===== src/rtl/pipe_skid_reg.sv =====
// Two-entry elastic pipeline register with squash; 1-cycle latency, 1 word/cycle sustained.
// Backpressure: o_ready is decoded from registered state only and drops only while both entries are held.
module pipe_skid_reg #(
  parameter int DATA_WIDTH = 32
) (
  input  logic                  clk,
  input  logic                  rst,
  input  logic                  i_flush,
  input  logic                  i_valid,
  input  logic [DATA_WIDTH-1:0] i_data,
  output logic                  o_ready,
  input  logic                  i_ready,
  output logic                  o_valid,
  output logic [DATA_WIDTH-1:0] o_data,
  output logic [1:0]            o_count
);

  // State encoding doubles as the held-word count.
  localparam logic [1:0] ST_EMPTY = 2'd0;
  localparam logic [1:0] ST_BUSY  = 2'd1;
  localparam logic [1:0] ST_FULL  = 2'd2;

  logic [1:0]            state_q, state_d;
  logic [DATA_WIDTH-1:0] out_q, skid_q;
  logic                  in_fire, out_fire;
  logic                  load_out, out_from_skid, load_skid;

  assign o_valid  = (state_q != ST_EMPTY);
  assign o_ready  = rst && (state_q != ST_FULL);
  assign o_count  = state_q;
  assign o_data   = out_q;
  assign in_fire  = i_valid && o_ready;
  assign out_fire = o_valid && i_ready;

  always_comb begin
    state_d       = state_q;
    load_out      = 1'b0;
    out_from_skid = 1'b0;
    load_skid     = 1'b0;
    case (state_q)
      ST_EMPTY: begin
        if (in_fire) begin
          load_out = 1'b1;
          state_d  = ST_BUSY;
        end
      end
      ST_BUSY: begin
        if (in_fire && out_fire) begin
          load_out = 1'b1;
        end else if (in_fire) begin
          load_skid = 1'b1;
          state_d   = ST_FULL;
        end else if (out_fire) begin
          state_d = ST_EMPTY;
        end
      end
      ST_FULL: begin
        if (out_fire) begin
          load_out      = 1'b1;
          out_from_skid = 1'b1;
          state_d       = ST_BUSY;
        end
      end
      default: state_d = ST_EMPTY;
    endcase
    // Squash wins over any handshake; stale data stays put but is never marked valid.
    if (i_flush) begin
      state_d   = ST_EMPTY;
      load_out  = 1'b0;
      load_skid = 1'b0;
    end
  end

  always_ff @(posedge clk) begin
    if (!rst) begin
      state_q <= ST_EMPTY;
      out_q   <= '0;
      skid_q  <= '0;
    end else begin
      state_q <= state_d;
      if (load_out)  out_q  <= out_from_skid ? skid_q : i_data;
      if (load_skid) skid_q <= i_data;
    end
  end

endmodule


===== config.mk =====
export PLATFORM = ihp-sg13g2
export DESIGN_NAME = pipe_skid_reg
export DESIGN_NICKNAME = d
export VERILOG_FILES = /design/src/rtl/pipe_skid_reg.sv
export SDC_FILE = /design/constraint.sdc
export NUM_CORES = 1
export LEC_CHECK = 0
export BUFFER_PORTS_ARGS = -buffer_cell sg13g2_buf_2
export CAP_MARGIN = 10
export CELL_PAD_IN_SITES_DETAIL_PLACEMENT = 1
export CELL_PAD_IN_SITES_GLOBAL_PLACEMENT = 1
export CORE_ASPECT_RATIO = 0.5
export CORE_UTILIZATION = 40
export CTS_CLUSTER_DIAMETER = 100
export CTS_CLUSTER_SIZE = 5
export DETAILED_ROUTE_END_ITERATION = 10
export HOLD_SLACK_MARGIN = 0.06
export PLACE_DENSITY_LB_ADDON = 0.08
export SLEW_MARGIN = 40
export SYNTH_ARGS = -nofsm -noshare
export SYNTH_HDL_FRONTEND = slang
export SYNTH_SLANG_ARGS = --single-unit

===== constraint.sdc =====
create_clock -name clk -period 3.14 [get_ports clk]
set_input_delay 0.157 -clock clk [delete_from_list [all_inputs] [get_ports clk]]
set_output_delay 0.157 -clock clk [all_outputs]
set_load 0.02 [all_outputs]

* Word-level counts from Yosys, hierarchy flattened
Cells that the tools add are included.
** Storage, ports and cells
- Flip-flop bits (word level) :: 66
- Output and inout bits :: 36
- Word-level logic and storage cells :: 35
- Bits of input ports :: 37
** Cells by class
- Equal/unequal tests :: 7
- Bitwise operators :: 1
- Reduce and logical (&&, ||, !) cells :: 8
- Multiplexer cells :: 16
** Operator list (number)
- 32-bit 2-to-1 mux :: 1
- 2-bit 2-to-1 mux :: 5
- 1-bit 2-to-1 mux :: 8
- 2-bit inequality test, second input constant :: 4
- 2-bit one-hot mux with 3 select lines :: 1
- 1-bit logical AND :: 4
- 4-bit AND reduction :: 1
- 3-bit inequality test, second input constant :: 1
- 1-bit one-hot mux with 3 select lines :: 1
- 2-bit by 1-bit equality test with 1-bit output, second input constant :: 1
- 2-bit equality test, second input constant :: 1
- 2-bit logical NOT :: 1
- 2-bit nonzero test :: 1
- 2-bit OR reduction :: 1
- 1-bit NOT :: 1

* Longest topological paths before layout
Gate-level depths: netlist (run 1).
- Depth in word-level cells :: 7
- Gate-level depth with buffers :: 7
- Gate-level depth less buffers :: 4

* Worst setup path after synthesis (run 1)
Ideal clock, no wire load.
- Path kind :: reg2reg
- Start point :: reg state_q[1], in the netlist o_count[1]
- End point :: reg skid_q[10]
- Buffers on the path :: 1
- Period minus slack after synthesis :: 1129 ps
- Arrival :: 1012 ps
- Library setup time :: 117 ps
- Stages on the path, launching flop included :: 6
- Required time :: 3023 ps
- Path slack :: 2011 ps
- Cell sequence :: dfrbpq_1 -> nand2b_1 -> nor3_2 -> buf_8 -> mux2_1 -> and2_1
** On the way
- Longest elaborated chain between the ends :: 7
- Elaborated cells on any way between the ends :: 11
- Those cells by class :: 2 x eq/ne; 4 x mux; 5 x reduce/logical
** RTL lines
- start, declared :: line 23 : logic [1:0] state_q, state_d;
- start signal, assigned :: line 80 : state_q <= state_d;
- 2-bit inequality test :: line 29 : assign o_ready = rst && (state_q != ST_FULL);
- 1-bit logical AND :: line 29
- 1-bit logical AND :: line 32 : assign in_fire = i_valid && o_ready;
- 1-bit 2-to-1 mux / 1-bit logical AND (equally long branches) :: line 50, 48
- 1-bit 2-to-1 mux :: line 48 : if (in_fire && out_fire) begin
- 1-bit 2-to-1 mux (*) :: line 40 : case (state_q)
- 1-bit 2-to-1 mux (*) :: line 67 : if (i_flush) begin
- end signal, assigned :: line 82 : if (load_skid) skid_q <= i_data;
- end, declared :: line 24 : logic [DATA_WIDTH-1:0] out_q, skid_q;
Every way passes the cells marked *; elsewhere a longest branch is shown, timed or not.
A chain may end at the register's enable or synchronous reset.

* Worst setup path after layout (run 1)
- Start point :: in rst
- End point :: reg out_q[8], in the netlist o_data[8]
** On the way
- Longest elaborated chain between the ends :: 6
- Elaborated cells on any way between the ends :: 7
- Those cells by class :: 4 x mux; 3 x reduce/logical
** RTL lines
- start, declared :: line 7 : input logic rst,
- 1-bit logical AND :: line 29
- 1-bit logical AND :: line 32
- 1-bit logical AND :: line 48
- 1-bit 2-to-1 mux :: line 48
- 1-bit one-hot mux with 3 select lines :: line 40
- 1-bit 2-to-1 mux :: line 67
- end signal, assigned :: line 81 : if (load_out) out_q <= out_from_skid ? skid_q : i_data;
- end, declared :: line 24
Several ways; a longest one is shown, not always the timed one.

==> Implementation_results.wiki, run 1 <==
{| class="wikitable"
! Metric !! Value
|-
| Count of antenna diodes in the layout || 0
|-
| Detailed router's first-iteration violation count || ~120
|-
| Int Power || ~2.0 mW
|-
| Nets@finish || 553
|-
| Portion of the post-synthesis area used by sequential elements || around 51%
|-
| Final cycle utilization of the critical path || 58.6%
|-
| Minimum clock period after layout || 1840 ps
|-
| Class of the tightest hold or removal check || in -> reg
|-
| Failing checks || fanout limit
|-
| RSZ-0062 raised after global routing || no
|-
| Number of buffers created by CTS || 17
|-
| Vias per std cell || 5.52
|-
| Critical Path RT || 3320 ps
|-
| Final-report setup violation count || 0
|-
| Total die area || around 0.027 mm2
|-
| Area after DPL || 0.00753 mm2
|-
| Well-tap cell count || 0
|-
| Number of antenna violations at the first check in global routing || 0
|-
| F_max || between 500 and 600 MHz
|-
| Synthesized netlist cell count || around 350
|-
| Antenna Nets Post-Route || 0
|-
| Total power || ~2.5 mW
|-
| Average footprint of a synthesized cell || between 15 and 20 um2
|-
| Total core area || 0.0155 mm2
|-
| Clock skew || 7.28 ps
|-
| Pwr Density || 293 mW/mm2
|-
| Most frequently used flop master after synthesis || dfrbpq_1
|-
| TritonCTS clock tree || done
|-
| Hold violation total from the final report || 0
|-
| Pins over their fanout limit || 1
|-
| Most area-hungry cell type in the Yosys netlist || dfrbpq_1
|-
| H-tree Lvls || 4
|-
| Die height || 124 um
|-
| Number of global-route vias before repair || 3187
|-
| Worst hold-check slack || roughly 120 ps
|-
| Global placer's final weighted congestion || 0.510
|-
| Flip-flop and latch count after synthesis || 66
|-
| Worst-Margin Slew || 488 ps
|-
| Kind of end point of the critical path || register
|-
| Number of max-cap violations || 0
|-
| Summed instance area of the synthesized netlist || 0.00640 mm2
|-
| Largest fanout of any net on the critical path || 8
|-
| Proportion of layout cells with a drive suffix above 1 || roughly 17%
|-
| Startpoint types || input port
|-
| Yosys warnings || 1
|-
| IR drop worst, VDD || between 0.003 and 0.004 V
|-
| Proportion of total power due to net switching || between 10% and 20%
|-
| Global-route congestion overflow total || 0
|-
| Post-CTS clock slew at the launch and capture registers of the worst setup and hold paths || ~30 ps
|-
| Net load switching power || 0.424 mW
|-
| IO Port Bufs || 72
|-
| Area share of the largest cell type after synthesis || about half
|-
| Post-detailed-route wirelength per cell || between 20 and 30 um
|-
| Total number of vias || 2915
|-
| Most numerous cell in the Yosys netlist || dfrbpq_1
|-
| Clock Power Share || 44.8%
|-
| Dpl hpwl || 11.0 mm
|-
| First-pass iteration count of the detailed router || 4
|-
| Largest net degree at the start of global routing || 17
|-
| # rows || 23
|-
| Static leakage || 453 nW
|-
| Final core utilization || 53.9%
|-
| Root Driver || buf_8
|-
| Starting density of the core || 41.2%
|-
| Worst setup slack after placement || 1390 ps
|-
| Growth of design area from synthesis to finish || 30.8%
|-
| Global-route usage over all layers || 7.34%
|-
| Final max-slew violation count || 0
|-
| Layout Cells excl Fill || 528
|-
| Top Ports || 73
|-
| Cell types occupying the most area after synthesis || dfrbpq_1, mux2_1, and2_1
|-
| Post-CTS resize count || 0
|-
| Total wire length after detailed routing || 14.1 mm
|-
| Sequential share of power || 48.5%
|-
| Path type of the worst setup path || in -> reg
|-
| TritonCTS Sinks || 66
|-
| Post-route worst setup slack || 1300 ps
|-
| Worst endpoint data arrival time || 2020 ps
|-
| Area of all placed cells without fillers || 0.00837 mm2
|-
| Die width || 214 um
|-
| Distinct cells, synth || 22
|-
| Setup total negative slack || 0 ps
|-
| Inst Count DP || 496
|-
| Total DRC errors in the routed layout || 0
|-
| Proportion of power drawn by combinational gates || 6.6%
|-
| Leading cell types by count after synthesis || dfrbpq_1, and2_1, mux2_1, o21ai_1
|-
| Latest clock arrival within the worst-skew pair || roughly 300 ps
|-
| Global-route wire length before repair || 22.3 mm
|-
| Status || finished with violations
|-
| Worst slew margin || 80.5%
|-
| Maximum clock insertion buffer count || 2
|}
## per-layer routing
metal | part of all wire, % | vias up | track usage (%) | routed length [um]
Metal1 | - | 1564 | - | -
Metal2 | 56 | 1315 | 18.9 | 7970
Metal3 | 42 | 34 | 11.1 | 5970
Metal4 | 1.4 | 2 | 0.167 | 204
Metal5 | 0.014 | - | 0 | 2
## worst max-delay path, cell delays in order
cell	delay, ps
dlygate4sd3_1	350
buf_2	120
nand3b_1	140
nor3_1	420
buf_1	230
buf_1	180
buf_1	190
or3_1	120
and3_1	120
## final timing paths
kind,start,end,slack (ps),cells after the start
max reg2reg,o_count[1],o_data[8],1370,7
min,i_flush,o_count[0],120,3
max,rst,o_data[8],1300,9
min reg2reg,skid_q[3],skid_q[3],390,2
## area by class of cell
type / instances / area, um2
Sequential cell: 66 / 3230
Fill cell: 1017 / 7150
Clock buffer: 17 / 749
Clock inverter: 14 / 76.2
Inverter: 2 / 10.9
Multi-Input combinational cell: 244 / 2820
Timing Repair Buffer: 119 / 1000
Tie cell: 66 / 479
## registers in the layout (all words and copies together), names as in the netlist
signal / count
o_count: 2
o_data: 32
skid_q: 32
## power groups by stage
stage / Sequential (mW) / Clock (mW) / Combinational, mW
after floorplan: 1.21 / 0 / 0.0818
after global placement: 1.20 / 0 / 0.157
after detailed placement: 1.20 / 0 / 0.161
after CTS: 1.19 / 1.12 / 0.163
after global routing: 1.19 / 1.16 / 0.179
final: 1.19 / 1.10 / 0.162
## cells in the final DEF, fill, tap and decap left out
cell type	synthesis	routed
a21oi_1	3	3
a22oi_1	32	32
and2_1	64	64
and3_1	32	32
buf_1	30	46
buf_16	0	16
buf_2	2	72
buf_8	4	1
dfrbpq_1	66	66
dlygate4sd3_1	0	1
inv_1	2	16
mux2_1	33	33
nand2_1	2	2
nand2b_1	2	2
nand2b_2	1	1
nand3b_1	2	2
nor2_1	1	1
nor2b_1	2	2
nor3_1	2	2
nor3_2	1	1
o21ai_1	33	33
or2_1	2	2
or3_1	32	32
tiehi	1	66
## what timing repair did
item,CTS,global route
endpoints found under the hold margin,1,0
hold buffers,1,0
setup buffers,0,0
## logic make-up (layout without fill, tap and decap cells)
group	Yosys count	count (layout)	synth area share (%)
and+or+nand+nor	143	143	24.1
AOI/OAI and AO/OA	68	68	10.5
DFF	66	66	50.5
buffers and inverters	38	152	5.33
muxes	33	33	9.36
other	1	66	0.113
Power figures use the tool's default switching activity.
==> run 2: changes to the inputs <==
clock period = 1.52 ns   (was 3.14 ns; I/O delays follow)
==> Implementation_results.wiki, run 2 (synthesized netlist as in run 1, its figures left out) <==
{| class="wikitable"
! Metric !! Value
|-
| Critical Path RT || 1700 ps
|-
| Total wire length after detailed routing || about 15 mm
|-
| Pwr Density || slightly below 600 mW/mm2
|-
| Post-route worst setup slack || ~140 ps
|-
| Inst Count DP || about 510
|-
| Post-CTS clock slew at the launch and capture registers of the worst setup and hold paths || ~30 ps
|-
| Nets@finish || 587
|-
| Hold buffers post-CTS || 22
|-
| Failing checks || fanout limit
|-
| First-pass iteration count of the detailed router || 4
|-
| Worst setup slack after placement || 167 ps
|-
| IO Port Bufs || 72
|-
| Worst hold-check slack || 62.8 ps
|-
| TritonCTS clock tree || done
|-
| Total number of vias || 3141
|-
| Total DRC errors in the routed layout || 0
|-
| Count of buffers added by post-CTS timing repair for setup || 0
|-
| Length of routed Metal4 wiring || 286 um
|-
| Global-route usage over all layers || 7.76%
|-
| Startpoint types || input port
|-
| RSZ-0062 raised after global routing || no
|-
| # rows || 23
|-
| Detailed-routing wirelength on Metal2 || 8.26 mm
|-
| H-tree Lvls || 4
|-
| Final core utilization || 57.0%
|-
| Die width || 214 um
|-
| Largest fanout of any net on the critical path || 8
|-
| Total power || 5.10 mW
|-
| Worst slew margin || 84.1%
|-
| Most frequent cells in the layout || buf_2, dfrbpq_1, tiehi, and2_1, buf_1
|-
| Proportion of layout cells with a drive suffix above 1 || 17.1%
|-
| Layout Cells excl Fill || between 500 and 600
|-
| Class of the tightest hold or removal check || in -> reg
|-
| Area after DPL || 0.00764 mm2
|-
| Final cycle utilization of the critical path || 90.8%
|-
| Top Ports || 73
|-
| Kind of end point of the critical path || register
|-
| Count of antenna diodes in the layout || 0
|-
| Filler Cell Count || just under 1000
|-
| Most common cell after layout, fill and taps aside || buf_2
|-
| Post-detailed-route wirelength per cell || 26.7 um
|-
| Detailed router's first-iteration violation count || between 150 and 200
|-
| TritonCTS Sinks || between 60 and 70
|-
| Maximum clock insertion buffer count || 2
|-
| Global placer's final weighted congestion || 0.494
|-
| Largest net degree at the start of global routing || 17
|-
| Latest clock arrival within the worst-skew pair || a little under 300 ps
|-
| Status || finished with violations
|-
| F_max || approximately 720 MHz
|-
| Top layer reached by signal wires || Metal4
|-
| Hold violation total from the final report || 0
|-
| Setup total negative slack || 0 ps
|-
| Number of antenna violations at the first check in global routing || 0
|-
| Total die area || roughly 0.027 mm2
|-
| Well-tap cell count || 0
|-
| Worst endpoint data arrival time || 1560 ps
|-
| Final max-slew violation count || 0
|-
| Dpl hpwl || 11.6 mm
|-
| Minimum clock period after layout || 1380 ps
|-
| Path type of the worst setup path || in -> reg
|-
| Area of all placed cells without fillers || a little under 0.009 mm2
|-
| Number of global-route vias before repair || between 3000 and 4000
|-
| Global-route congestion overflow total || 0
|-
| Die height || 124 um
|-
| Antenna Nets Post-Route || 0
|-
| Final-report setup violation count || 0
|-
| Static leakage || 432 nW
|-
| Number of max-cap violations || 0
|-
| Routed wl Metal3 || ~6.5 mm
|-
| Worst-Margin Slew || ~400 ps
|-
| Root Driver || buf_8
|-
| Clock skew || 3.35 ps
|-
| Global-route wire length before repair || 23.6 mm
|-
| Pins over their fanout limit || 1
|-
| Starting density of the core || 41.2%
|-
| Vias per std cell || roughly 5.6
|-
| IR drop worst, VDD || around 0.0075 V
|-
| Total core area || 0.0155 mm2
|-
| Post-CTS resize count || 0
|-
| Number of buffers created by CTS || 17
|-
| Growth of design area from synthesis to finish || 38.4%
|}
[run 2: cell count changes in the layout (fill, tap and decap cells not counted)]
| cell | delta |
|---|---|
| buf_4 | +1 |
| buf_2 | +3 |
| buf_1 | +6 |
| buf_8 | +1 |
| dlygate4sd3_1 | +23 |
[run 2: critical path: stages]
cell and delay, ps:
dlygate4sd3_1 350, buf_2 120, nand3b_1 130, nor3_1 110
buf_1 150, buf_1 180, buf_1 200, or3_1 130
and3_1 120
[run 2: worst paths after layout]
| check | endpoint | depth (start not counted) | slack [ps] | startpoint |
|---|---|---|---|---|
| max | o_data[15] | 9 | 140 | rst |
| min | skid_q[29] | 3 | 60 | i_data[29] |
| max reg2reg | o_data[15] | 7 | 140 | o_count[1] |
| min reg2reg | skid_q[3] | 2 | 390 | skid_q[3] |
[run 2: power breakdown]
group / switching, mW / internal [mW]
Combinational: 0.194 / 0.187
Clock: 0.666 / 1.60
Sequential: 0.0249 / 2.43
[run 2: cell type report]
type | instances | area [um2] | area share [%]
clock buffer | 17 | 749 | 8.46
clock inverter | 14 | 76.2 | 0.861
inverter | 2 | 10.9 | 0.123
multi-input combinational | 244 | 2820 | 31.8
sequential | 66 | 3230 | 36.5
tie | 66 | 479 | 5.41
timing repair buffer | 153 | 1490 | 16.8
[run 2: routing by layer]
metal | GRT usage (%) | vias to the layer above
Metal3 | 12.2 | 48
Metal4 | 0 | 0
Metal5 | 0 | -
Metal1 | - | 1635
Metal2 | 19.6 | 1458
